--- src/rtl/prio_rr_arbiter_if.sv ---
// prio_rr_arbiter_if: request/grant bundle between requesters and the arbiter
interface prio_rr_arbiter_if #(parameter int N = 8, parameter int W = 3);
  logic [N-1:0] req;
  logic         rr_mode;
  logic         gnt_ready;
  logic         gnt_valid;
  logic [W-1:0] gnt_idx;
  logic [N-1:0] gnt_onehot;
  modport master (output req, rr_mode, gnt_ready, input gnt_valid, gnt_idx, gnt_onehot);
  modport slave (input req, rr_mode, gnt_ready, output gnt_valid, gnt_idx, gnt_onehot);
endinterface

--- src/rtl/prio_rr_arbiter.sv ---
// prio_rr_arbiter: fixed-priority / round-robin arbiter with registered valid/ready grant
module prio_rr_arbiter #(
  parameter int N = 8,
  parameter int W = 3
) (
  input logic clk,
  input logic rst,
  prio_rr_arbiter_if.slave bus
);
  typedef enum logic {IDLE, GRANT} state_t;
  state_t state;
  logic [W-1:0] rr_ptr, nxt_ptr, start, win, j;
  logic         found;
  logic [N-1:0] win_oh;
  assign nxt_ptr = bus.gnt_idx == '0 ? W'(N - 1) : bus.gnt_idx - W'(1);
  // on an accepting edge the new scan already starts from the post-accept pointer
  assign start  = !bus.rr_mode ? W'(N - 1) : state == GRANT ? nxt_ptr : rr_ptr;
  assign win_oh = N'(1) << win;
  always_comb begin
    found = 1'b0;
    win   = '0;
    j     = '0;
    for (int i = 0; i < N; i++) begin
      j = W'((int'(start) + N - i) % N);
      if (!found && bus.req[j]) begin
        found = 1'b1;
        win   = j;
      end
    end
  end
  always_ff @(posedge clk or posedge rst)
    if (rst) begin
      state          <= IDLE;
      rr_ptr         <= W'(N - 1);
      bus.gnt_valid  <= 1'b0;
      bus.gnt_idx    <= '0;
      bus.gnt_onehot <= '0;
    end else if (state == IDLE || bus.gnt_ready) begin
      if (state == GRANT) rr_ptr <= nxt_ptr;
      state          <= found ? GRANT : IDLE;
      bus.gnt_valid  <= found;
      bus.gnt_idx    <= found ? win : '0;
      bus.gnt_onehot <= found ? win_oh : '0;
    end
endmodule

--- src/flat_wrapper.sv ---
// flat-port wrapper written by rule: the top's interface ports become plain ports
module prio_rr_arbiter_flat 
#(
  parameter int N = 8,
  parameter int W = 3
)
  (clk, rst, bus_req, bus_rr_mode, bus_gnt_ready, bus_gnt_valid, bus_gnt_idx, bus_gnt_onehot);
  prio_rr_arbiter_if #(.N(N), .W(W)) bus_i ();
  input logic clk;
  input logic rst;
  input wire logic [$bits(bus_i.req)-1:0] bus_req;
  input wire logic [$bits(bus_i.rr_mode)-1:0] bus_rr_mode;
  input wire logic [$bits(bus_i.gnt_ready)-1:0] bus_gnt_ready;
  output wire logic [$bits(bus_i.gnt_valid)-1:0] bus_gnt_valid;
  output wire logic [$bits(bus_i.gnt_idx)-1:0] bus_gnt_idx;
  output wire logic [$bits(bus_i.gnt_onehot)-1:0] bus_gnt_onehot;
  assign bus_i.req = bus_req;
  assign bus_i.rr_mode = bus_rr_mode;
  assign bus_i.gnt_ready = bus_gnt_ready;
  assign bus_gnt_valid = bus_i.gnt_valid;
  assign bus_gnt_idx = bus_i.gnt_idx;
  assign bus_gnt_onehot = bus_i.gnt_onehot;
  prio_rr_arbiter #(.N(N), .W(W)) u_core (.clk(clk), .rst(rst), .bus(bus_i));
endmodule
--- config.mk ---
export PLATFORM = asap7
export DESIGN_NAME = prio_rr_arbiter_flat
export DESIGN_NICKNAME = d
export VERILOG_FILES = /design/src/rtl/prio_rr_arbiter_if.sv /design/src/rtl/prio_rr_arbiter.sv /design/src/flat_wrapper.sv
export SDC_FILE = /design/constraint.sdc
export NUM_CORES = 1
export LEC_CHECK = 0
export BUFFER_PORTS_ARGS = -buffer_cell BUFx4_ASAP7_75t_R
export CAP_MARGIN = 20
export CORE_MARGIN = 1
export CORE_UTILIZATION = 59
export CORNER = TC
export DETAILED_ROUTE_END_ITERATION = 8
export GPL_TIMING_DRIVEN = 1
export PLACE_DENSITY_LB_ADDON = 0.3
export SYNTH_ARGS = -nofsm -noshare
export SYNTH_HDL_FRONTEND = slang
export SYNTH_SLANG_ARGS = --single-unit
--- constraint.sdc ---
# times in ps, capacitances in fF
create_clock -name clk -period 480 [get_ports clk]
set_clock_uncertainty 5 [all_clocks]
set_input_delay 96 -clock clk [delete_from_list [all_inputs] [get_ports clk]]
set_output_delay 96 -clock clk [all_outputs]
set_load 2 [all_outputs]
# Yosys cells after proc, flatten, opt, wreduce, memory -nomap -nowiden
# Cells that the tools add are included.
[word_totals]
output_inout_bits = 12
input_bits = 12
reg_bits = 16
wordCells = 78
[classes]
n_addsub = 9
shifts = 1
bitwise_logic = 1
order_cmp = 8
n_mux = 38
reduce_logical = 16
[op_table]
columns = ["op", "count"]
rows = [
  ["two-way mux 3 bit", 12],
  ["less-than comparator 3 x 4 -> 1 bit (second input constant)", 8],
  ["binary-select mux 1 bit (select 3 bit)", 8],
  ["two-way mux 1 bit", 17],
  ["subtractor 3 bit (second input constant)", 4],
  ["two-way mux 8 bit", 1],
  ["<< shifter 1 x 3 -> 8 bit (first input constant)", 1],
  ["logical AND 1 bit", 7],
  ["zero test 1 bit", 7],
  ["subtractor 3 x 1 -> 3 bit (second input constant)", 2],
  ["subtractor 3 x 2 -> 3 bit (second input constant)", 2],
  ["adder 3 x 1 -> 3 bit (second input constant)", 1],
  ["zero test 3 bit", 1],
  ["logical OR 1 bit", 1],
  ["NOT 1 bit", 1],
]

# Logic depth before layout (Yosys ltp)
# Gate-level depths: netlist (run 1).
[logic_depth]
ltp_word = 31
ltp_mapped = 12
mapped_depth_nobuf = 10

# Worst setup path after synthesis (run 1)
# No wires, ideal clock.
[synth_timing]
kind = "register to register"
start = "reg u_core.bus.gnt_idx[0] (netlist name)"
end = "reg u_core.bus.gnt_onehot[2] (netlist name)"
required_time_ps = 452.4
n_path_buf = 1
stages_incl_launch_ff = 12
setup_ps = 22.6
period_less_slack_ps = 433.2
arrival_ps = 405.6
path_slack_ps = 46.8
path_cell_list = "DFFASRHQNx1 NAND2x1 XNOR2x1 AO21x1 BUFx3 XNOR2x2 AO221x1 AND4x1 AO32x1 OR4x1 AOI21x1 AO32x1"
[synth_via]
elab_chain_cells = 31
elab_cells_between_ends = 61
cone_classes = "add/sub (9); shift (1); mux (36); reduce/logical (15)"
[synth_lines]
columns = ["item", "line", "source"]
rows = [
  ["subtractor 3 x 1 -> 3 bit / zero test 3 bit (equally long branches)", "prio_rr_arbiter.sv:15", "assign nxt_ptr = bus.gnt_idx == '0 ? W'(N - 1) : bus.gnt_idx - W'(1);"],
  ["two-way mux 3 bit (*)", "prio_rr_arbiter.sv:15", ""],
  ["two-way mux 3 bit (*) (2 in series)", "prio_rr_arbiter.sv:17", "assign start = !bus.rr_mode ? W'(N - 1) : state == GRANT ? nxt_ptr : rr_ptr;"],
  ["adder 3 x 1 -> 3 bit (*)", "prio_rr_arbiter.sv:24", "j = W'((int'(start) + N - i) % N);"],
  ["branches (longest 25 deep; another with subtractor 3 x 2 -> 3 bit)", "n/a", ""],
  ["two-way mux 8 bit (*)", "prio_rr_arbiter.sv:43", "bus.gnt_onehot <= found ? win_oh : '0;"],
]
# Mark *: on every way between the ends. The select of a mux whose other input is x is not followed.
# A chain may end at the register's enable or synchronous reset.

# Worst setup path after layout (run 1)
[layout_timing]
start = "reg u_core.state"
end = "reg u_core.bus.gnt_onehot[3] (netlist name)"
[layout_via]
elab_chain_cells = 29
elab_cells_between_ends = 60
cone_classes = "add/sub (8); shift (1); mux (35); bitwise (1); reduce/logical (15)"
[layout_lines]
columns = ["item", "line", "source"]
rows = [
  ["from (decl)", "prio_rr_arbiter.sv:11", "state_t state;"],
  ["from (signal assigned)", "prio_rr_arbiter.sv:40", "state <= found ? GRANT : IDLE;"],
  ["branches (longest 29 deep; another with adder 3 x 1 -> 3 bit)", "n/a", ""],
]
# Parallel ways; which one is timed is not known. The select of a mux whose other input is x is not followed.

==> run_results.csv, run 1 <==
group,metric,value,unit
floorplan,die_x,8.79,um
final_layout,design_area,32.8,um2
floorplan,core-area,43.7,um2
grt,grt_max_degree,21,
sta,final_max_slew_viol_count,0,
drt,via_per_inst,7.67,
yosys,syn-cell-area,27.2,um2
yosys,ys_seq_elements,15,
drt,wire_per_inst,1.94,um
place,place_inst,304,
drt,antenna_left,0,
worst_setup_path,cp_num_buf_inv,3,
clock_tree,clkSinkCount,15,
yosys,synthXorXnorAreaFrac,4.88,%
clock_tree,cts.path.max_buffers,2,
pwr,p_leak,24.3,nW
clock_tree,cts_tree,"done",
final_layout,instances_no_fill,308,
yosys,synthFlopType,"DFFASRHQNx1",
yosys,synth_top_area_share,20.9,%
worst_setup_path,path_delay_family,"simple AND/OR/NAND/NOR gates",
yosys,yosys.area.top_type,"DFFASRHQNx1",
clock_tree,cts_hold_buf,0,
place,hpwl,477,um
yosys,synth-compound-area-share,35.5,%
yosys,synth_simple_gate_area_share,32.4,%
sta,max_slew_margin,57.9,%
yosys,synthTopCellsByCount,"NAND2x1 (20), AND2x2 (18), DFFASRHQNx1 (15)",
final_layout,drive_above_1_share,38.5,%
final_layout,finalNetCount,273,
grt,grt_pass1_vias,2084,
yosys,ys_types,41,
sta,hold_viol,0,
place,post_dp_cell_area,32.4,um2
floorplan,rows,24,
grt,grt_pass1_wl,965,um
yosys,synth.most_common_cell,"NAND2x1",
clock_tree,clk_latency,44,ps
drt,first_pass_iters,4,
final_layout,n_fill_cell,227,
worst_hold_path,hold_path.class,"register to register",
worst_setup_path,cp_slowest_cell,"DFFASRHQNx1",
worst_setup_path,slowest_delay,73,ps
yosys,synthTopCellsByArea,"DFFASRHQNx1 (21%), NAND2x1 (6.4%), AOI221x1 (6.0%)",
yosys,synth_comb_area_leader,"compound AO/OA/AOI/OAI gates",
job,drv_cap,0,
pwr,p_total,505,uW
drt,vias,2362,
yosys,ys_warn_count,1,
sta,period_needed,468,ps
grt,grt.overflow.total,0,
yosys,synth_fa_ha_area_share,0,%
worst_setup_path,crit_arrival,493,ps
sta,fin_crit_sh,97.5,%
drt,drt_iter0_drc,53,
floorplan,start_util,62.1,%
floorplan,ioPinCount,24,
sta,setup_tns,0,ps
clock_tree,cts-buffers-inserted,3,
worst_setup_path,worst_ep_required_time,505,ps
sta,fmax,2.14,GHz
final_layout,antenna_cells,0,
worst_setup_path,crit_path_end_kind,"register",
pwr,ir_drop,3.39,mV
final_layout,area_delta_synth_final,20.8,%
yosys,synth_cells,210,
pwr,p_per_area,15400,nW/um2
grt,grtUsageTotal,9.74,%
worst_setup_path,startpoint_type,"register",
floorplan,fp.dieH,8.79,um
clock_tree,cts_resized,0,
yosys,ys_seq_area_share,20.9,%
run_status,status,"completed",
worst_setup_path,crit_fanout,20,
worst_setup_path,path_cells,"BUFx6f > INVx8 > AND2x4 > OR3x1 > BUFx6f > AOI221x1 > OR3x1 > AND5x1 > AND4x1 > OR4x1 > AND3x2 > AO32x1",
drt,totalWireLength,597,um
worst_setup_path,crit_type,"register to register",
sta,rsz0062_at_grt,"no",
floorplan,fp.dieArea,77.2,um2
place,port_buffers,23,
clock_tree,htreeDepth,1,
place,gp_congestion,0.540,
clock_tree,clock-root-buffer,"BUFx2",
sta,worst_slew_pin_slew,135,ps
clock_tree,clk_pin_slew,28,ps
yosys,synthArstFlopShare,100,%
clock_tree,cts_setup_buffers,0,
sta,setup_viol,0,
drt,drc_errors,0,
yosys,syn_area_per_cell,0.129,um2
==> path summary, 6_finish.rpt <==
path,slack [ps],depth (start not counted),end,start
max in group asynchronous,329,2,u_core.rr_ptr[2],rst
worst max register to register,12,12,u_core.bus.gnt_onehot[3],u_core.state
min in group asynchronous,81,2,u_core.bus.gnt_idx[0],rst
worst min register to register,62,2,u_core.bus.gnt_onehot[6],u_core.bus.gnt_onehot[6]
worst max-delay path,12,12,u_core.bus.gnt_onehot[3],u_core.state
worst min-delay path,62,2,u_core.bus.gnt_onehot[6],u_core.bus.gnt_onehot[6]
==> metal layers <==
layer,GRT usage [%],up-vias,routed length (um)
M2,23.1,1273,219
M7,0,-,0
M1,-,886,-
M3,19.2,178,296
M4,2.09,25,60
M5,2.81,0,20
M6,0,0,0
==> cells in the final DEF, fill, tap and decap left out, types with 2 or more instances in the layout <==
cell type / count
AND3x1: 13
AO221x1: 10
XNOR2x2: 2
OA211x2: 3
AND4x1: 10
DFFASRHQNx1: 15
XOR2x2: 3
OR2x2: 8
NAND2x1: 20
AO32x1: 10
OR3x1: 9
TIEHIx1: 15
AND3x2: 2
BUFx4: 23
OAI21x1: 2
BUFx6f: 3
AND2x2: 18
OA22x2: 2
AOI221x1: 8
BUFx2: 3
INVx1: 13
XNOR2x1: 3
AO211x2: 3
AOI211x1: 7
AOI21x1: 5
BUFx3: 15
OA21x2: 6
OR4x1: 5
NOR2x1: 3
AO21x1: 9
==> layout make-up <==
cell class	instances	area, um2	share of cell area, %
multi-input cells	170	19.8	60.3
repair buffers	41	4.10	12.5
tie cells	15	0.656	2.00
inverters	15	0.773	2.35
well taps	48	1.40	4.26
flip-flops and latches	15	5.69	17.3
clock buffers	4	0.423	1.29
==> registers in the layout, summed over array words and instances, names as in the netlist <==
signal	cells
u_core.bus.gnt_idx	3
u_core.bus.gnt_onehot	8
u_core.rr_ptr	3
u_core.state	1
==> where the power goes <==
group,internal (mW),switching (mW),leakage [nW]
registers,0.0545,0.00916,2.54
clock network,0.0151,0.0122,0.512
logic,0.204,0.210,21.2
==> cells by family after synthesis <==
logic type                count (synthesis)
DFF                                      15
xor gates and xnor gates                  8
buffers and inverters                    24
AOI/OAI and AO/OA                        69
and+or+nand+nor                          93
other                                     1
==> worst register-to-register path: cells and delay by family (launching register included) <==
kind,cells,stage delay (ps)
AND/OR/NAND/NOR,7,244
flip-flops,1,73
buffers and inverters,3,68
AO/OA/AOI/OAI,2,64
==> through the flow <==
| stage | setup slack [ps] | hold slack, ps | util, % |
|---|---|---|---|
| floorplan | 46.8 | 62.7 | - |
| global placement | 3.07 | 62.7 | 74.1 |
| detailed placement | -1.47 | 63.2 | 74.1 |
| CTS | 18.6 | 62.1 | 75.0 |
| global route | 4.30 | 64.4 | 75.0 |
| finish | 11.8 | 62.0 | 75.0 |
No activity file was read; power rests on OpenSTA's default activity.
==> run 2: changes to the inputs <==
Settings changed: CORE_UTILIZATION 59 to 54, SLEW_MARGIN set to 40.
Clock period 480 ps to 380 ps, I/O delays scaled along.
==> run 2 against run 1 <==
Effect of this change:
- the flow now finishes with violations (negative setup slack)
- die area up 7.1%
- non-clock buffer count up 55
- power up 46%
- count of clock-buffer cells in the layout unchanged
- sequential share of layout area down 2.5 points
- first-iteration DRC count up 49%
- cell area up 17%
- sequential power up 25%
- worst setup slack worse by 77 ps
- critical path type unchanged
- critical endpoint is now u_core.bus.gnt_onehot[1]
- largest power group unchanged
==> run_results.csv, run 2 (synthesis gave the netlist of run 1 again) <==
group,metric,value,unit
place,hpwl,519,um
final_layout,layout_common_cells,"BUFx3 (65), BUFx4 (23), NAND2x1 (20)",
worst_setup_path,worst_ep_required_time,415,ps
drt,totalWireLength,683,um
floorplan,fp.dieArea,82.7,um2
worst_setup_path,r2r-end,"u_core.bus.gnt_onehot[1]",
worst_setup_path,slowest_delay,64,ps
pwr,p_total,739,uW
clock_tree,cts_tree,"done",
worst_setup_path,worstReg2RegStart,"u_core.state",
grt,grt_pass1_vias,2347,
worst_setup_path,path_cells,"BUFx6f > INVx8 > AND2x4 > OR3x1 > BUFx3 > AOI221x1 > OR4x1 > OA211x2 > AND2x2 > OR4x1 > AND3x4 > AO32x1",
sta,worst_slew_pin_slew,131,ps
grt,grt_pass1_wl,1080,um
clock_tree,cts_hold_buf,0,
job,drv_cap,0,
grt,use_m4,2.22,%
place,place_inst,349,
clock_tree,clk_pin_slew,26,ps
drt,wire_per_inst,1.87,um
pwr,p_leak,32.1,nW
grt,grt_busiest_layer,"M2",
place,gp_congestion,0.552,
grt,grt_max_degree,19,
worst_setup_path,crit_path_end_kind,"register",
floorplan,rows,25,
worst_setup_path,startpoint_type,"register",
final_layout,final_util,81.0,%
final_layout,largest_reg_flops,8,
final_layout,instances_no_fill,365,
worst_setup_path,reg2reg_slack,-65,ps
drt,antenna_left,0,
clock_tree,cts-buffers-inserted,3,
final_layout,top_register,"u_core.bus.gnt_onehot",
run_status,failed_checks,"negative setup slack",
final_layout,top_regs,"u_core.bus.gnt_onehot x8, u_core.bus.gnt_idx x3, u_core.rr_ptr x3",
sta,setup_viol,12,
worst_hold_path,hold_path.class,"input port to asynchronous set/reset pin",
drt,drt_iter0_drc,79,
floorplan,ioPinCount,24,
worst_setup_path,crit_fanout,8,
final_layout,area.sequential,5.69,um2
grt,gr-usage-m2,24.2,%
floorplan,fp.dieH,9.09,um
sta,rsz0062_at_grt,"yes",
sta,max_slew_margin,59.0,%
clock_tree,clkSinkCount,15,
final_layout,area_delta_synth_final,41.3,%
final_layout,antenna_cells,0,
run_status,status,"complete, but fails checks",
sta,setup_ws,-64.9,ps
drt,via_per_inst,7.33,
clock_tree,clk_latency,43,ps
worst_setup_path,r2r_cells,12,
final_layout,final_common_cell,"BUFx3",
floorplan,core-area,47.4,um2
clock_tree,cts.path.max_buffers,2,
final_layout,n_fill_cell,237,
sta,fmax,2.25,GHz
final_layout,multiInputGateArea,20.4,um2
sta,period_needed,445,ps
place,port_buffers,23,
clock_tree,htreeDepth,1,
sta,fin_crit_sh,117,%
sta,setup_tns,-658,ps
worst_setup_path,cp_slowest_cell,"DFFASRHQNx1",
worst_setup_path,cpMostUsedCell,"OR4x1",
grt,grt.overflow.total,0,
pwr,ir_drop,4.66,mV
clock_tree,clock-root-buffer,"BUFx2",
drt,first_pass_iters,4,
grt,grtUsageTotal,10.5,%
drt,vias,2674,
pwr,p_per_area,19200,nW/um2
grt,m3_usage,21.7,%
worst_setup_path,crit_type,"register to register",
final_layout,drive_above_1_share,51.1,%
floorplan,die_x,9.09,um
sta,final_max_slew_viol_count,0,
drt,drc_errors,0,
sta,hold_viol,0,
final_layout,finalNetCount,328,
floorplan,start_util,57.3,%
worst_setup_path,crit_arrival,479,ps
run 2: cell count changes in the layout (fill, tap and decap cells not counted), sizes merged:
cell / before / now
BUF: 45 / 100
run 2: final cells by class:
class,instances,area share [%]
Tap cell,50,3.80
Timing Repair Buffer,96,23.9
Clock buffer,4,0.760
Multi-Input combinational cell,170,53.0
Sequential cell,15,14.8
Inverter,15,2.01
Tie cell,15,1.71
run 2: timing repair:
item | in CTS | in global routing
cloned | 2 | 0
pin swaps | 20 | 12
endpoints found under the hold margin | 0 | 0
resized for setup | 9 | 1
setup buffers | 7 | 3
endpoints found under the setup margin | 12 | 12
run 2: how the worst max path moves through the flow:
stage | start | endpoint | slack, ps | cells past startpoint
3_3_place_gp | u_core.bus.gnt_idx[0] | u_core.bus.gnt_onehot[1] | -62 | 11
6_report | u_core.state | u_core.bus.gnt_onehot[1] | -65 | 12
3_5_place_dp | u_core.bus.gnt_idx[0] | u_core.bus.gnt_onehot[1] | -67 | 11
2_1_floorplan | u_core.bus.gnt_idx[0] | u_core.bus.gnt_onehot[2] | -45 | 11
4_1_cts | u_core.bus.gnt_idx[0] | u_core.bus.gnt_onehot[3] | -58 | 11
5_1_grt | u_core.state | u_core.bus.gnt_onehot[3] | -73 | 12
run 2: layer usage:
layer	wire, um	up-vias	part of all wire (%)
M7	0	-	0
M6	0	0	0
M5	18	0	2.6
M4	93	18	14
M3	344	243	50
M2	226	1418	33
M1	-	995	-
run 2: power breakdown:
group	total (mW)	leakage [nW]	switching [mW]	internal (mW)
Clock	0.0255	0.273	0.0147	0.0107
Combinational	0.633	29.3	0.295	0.338
Sequential	0.0799	2.54	0.0110	0.0689
Total	0.739	32.1	0.321	0.418
run 2: metrics by stage:
stage / worst slack, ps / cell area [um2] / hold WS (ps)
CTS: -57.8 / 38.1 / 61.9
global placement: -62.1 / 36.5 / 62.6
detailed placement: -66.6 / 36.5 / 62.9
floorplan: -44.7 / 27.8 / 62.7
global route: -73.3 / 38.4 / 63.1
finish: -64.9 / 38.4 / 60.8
run 2: worst max-delay path: cells and delay by family, from the launching register on:
family / cells / cell delay (ps)
flops: 1 / 64
simple gates: 6 / 195
compound gates: 3 / 105
buf+inv: 3 / 68
==> run 3: changes to the inputs <==
Settings changed: CORE_UTILIZATION 54 to 47.
==> run 3 against run 2 <==
Effect of this change:
- the run still ends with negative setup slack unresolved
- fmax grew 0.31%
- largest power group unchanged
- count of clock-buffer cells in the layout is the same
- critical endpoint is now u_core.bus.gnt_onehot[5]
- power grew 0.28%
==> run_results.csv, run 3 (synthesis gave the netlist of run 1 again) <==
group,metric,value,unit
run_status,status,"complete, but fails checks",
run_status,failed_checks,"negative setup slack",
place,port_buffers,23,
clock_tree,clkSinkCount,15,
worst_setup_path,r2r-end,"u_core.bus.gnt_onehot[5]",
place,post_dp_cell_area,36.8,um2
pwr,ir_drop,4.06,mV
drt,first_pass_iters,4,
sta,fin_crit_sh,117,%
place,hpwl,519,um
worst_setup_path,crit_fanout,7,
worst_setup_path,slowest_delay,76,ps
worst_setup_path,cp_slowest_cell,"DFFASRHQNx1",
worst_setup_path,reg2reg_slack,-64,ps
sta,setup_ws,-63.6,ps
sta,setup_viol,12,
place,dpl_worst_slack,-65.3,ps
drt,via_per_inst,6.91,
sta,final_max_slew_viol_count,0,
worst_setup_path,path_cells,"NAND2x1 > AO21x2 > AND4x1 > XNOR2x2 > OR4x1 > AND4x2 > AND2x2 > OR4x1 > AND3x4 > AO32x1",
clock_tree,clk_pin_slew,26,ps
clock_tree,clk_latency,45,ps
grt,grt.overflow.total,0,
worst_setup_path,endpoint,"u_core.bus.gnt_onehot[5]",
worst_setup_path,r2r_cells,10,
place,gp_congestion,0.584,
clock_tree,cts-buffers-inserted,3,
final_layout,layout_common_cells,"BUFx3 (59), BUFx4 (23), NAND2x1 (19)",
worst_setup_path,cp_num_buf_inv,0,
floorplan,ioPinCount,24,
final_layout,drive_above_1_share,49.8,%
sta,fmax,2.25,GHz
worst_setup_path,startpoint_type,"register",
clock_tree,clock-root-buffer,"BUFx2",
sta,hold_viol,0,
sta,holdWs,60.9,ps
worst_hold_path,hold_path.class,"input port to asynchronous set/reset pin",
final_layout,top_regs,"u_core.bus.gnt_onehot x8, u_core.bus.gnt_idx x3, u_core.rr_ptr x3",
grt,grt_pass1_vias,2248,
grt,grt_pass1_wl,1040,um
clock_tree,cts_hold_buf,0,
final_layout,final_common_cell,"BUFx3",
pwr,p_per_area,19300,nW/um2
worst_setup_path,worstReg2RegStart,"u_core.bus.gnt_idx[1]",
final_layout,antenna_cells,0,
sta,max_slew_margin,57.5,%
drt,totalWireLength,646,um
drt,vias,2523,
final_layout,top_register,"u_core.bus.gnt_onehot",
job,drv_cap,0,
drt,antenna_left,0,
final_layout,design_area,38.4,um2
clock_tree,cts_tree,"done",
floorplan,rows,27,
worst_setup_path,worst_ep_required_time,416,ps
worst_setup_path,crit_path_end_kind,"register",
clock_tree,htreeDepth,1,
clock_tree,cts.path.max_buffers,2,
floorplan,fp.dieArea,92.2,um2
worst_setup_path,crit_arrival,479,ps
sta,rsz0062_at_grt,"yes",
worst_setup_path,startpoint,"u_core.bus.gnt_idx[1]",
sta,worst_slew_pin_slew,136,ps
worst_setup_path,path_depth,10,
floorplan,die_x,9.60,um
sta,setup_tns,-668,ps
final_layout,area_delta_synth_final,41.5,%
drt,drt_iter0_drc,36,
sta,period_needed,444,ps
drt,wire_per_inst,1.77,um
floorplan,core-area,55.1,um2
pwr,p_leak,31.9,nW
pwr,p_total,741,uW
grt,grt_max_degree,19,
final_layout,finalNetCount,324,
worst_setup_path,cpMostUsedCell,"OR4x1",
drt,drc_errors,0,
worst_setup_path,path_delay_family,"simple AND/OR/NAND/NOR gates",
floorplan,start_util,49.3,%
worst_setup_path,crit_type,"register to register",
floorplan,fp.dieH,9.60,um
grt,grtUsageTotal,8.84,%
final_layout,largest_reg_flops,8,
[run 3: cell type report]
cell class | instances | area, um2
well taps | 54 | 1.57
clock buffers | 4 | 0.423
tie cells | 15 | 0.656
repair buffers | 92 | 8.97
fillers | 290 | 16.7
inverters | 15 | 0.773
multi-input cells | 170 | 20.4
flip-flops and latches | 15 | 5.69
[run 3: how the worst min path moves through the flow]
stage,endpoint,start
floorplan,u_core.rr_ptr[2],u_core.rr_ptr[2]
global placement,u_core.bus.gnt_onehot[3],u_core.bus.gnt_onehot[3]
detailed placement,u_core.bus.gnt_onehot[5],u_core.bus.gnt_onehot[5]
CTS,u_core.bus.gnt_idx[1],rst
global route,u_core.bus.gnt_idx[0],rst
finish,u_core.bus.gnt_idx[1],rst
[run 3: stage by stage]
step | std cells | util [%]
final | 365 | 69.8
after floorplan | 224 | -
after detailed placement | 353 | 66.7
after global routing | 365 | 69.8
after CTS | 362 | 68.4
after global placement | 353 | 66.7
[run 3: what timing repair did]
item,in CTS,in global routing
gates cloned,1,1
gates resized for setup,2,5
setup buffers,4,2
setup endpoints to repair,12,12
pin swaps,16,16
[run 3: report_power, final]
part	switching (mW)	total, mW	internal, mW
sequential	0.0111	0.0800	0.0689
combinational	0.288	0.626	0.338
clock	0.0156	0.0347	0.0191
total	0.314	0.741	0.426
[run 3: layer usage]
metal | part of all wire, % | up-vias | track usage (%) | wire length [um]
M4 | 11 | 19 | 2.33 | 71
M5 | 2.3 | 0 | 1.76 | 15
M7 | 0 | - | 0 | 0
M1 | - | 987 | - | -
M2 | 36 | 1362 | 20.6 | 230
M6 | 0 | 0 | 0 | 0
M3 | 51 | 155 | 18.0 | 329
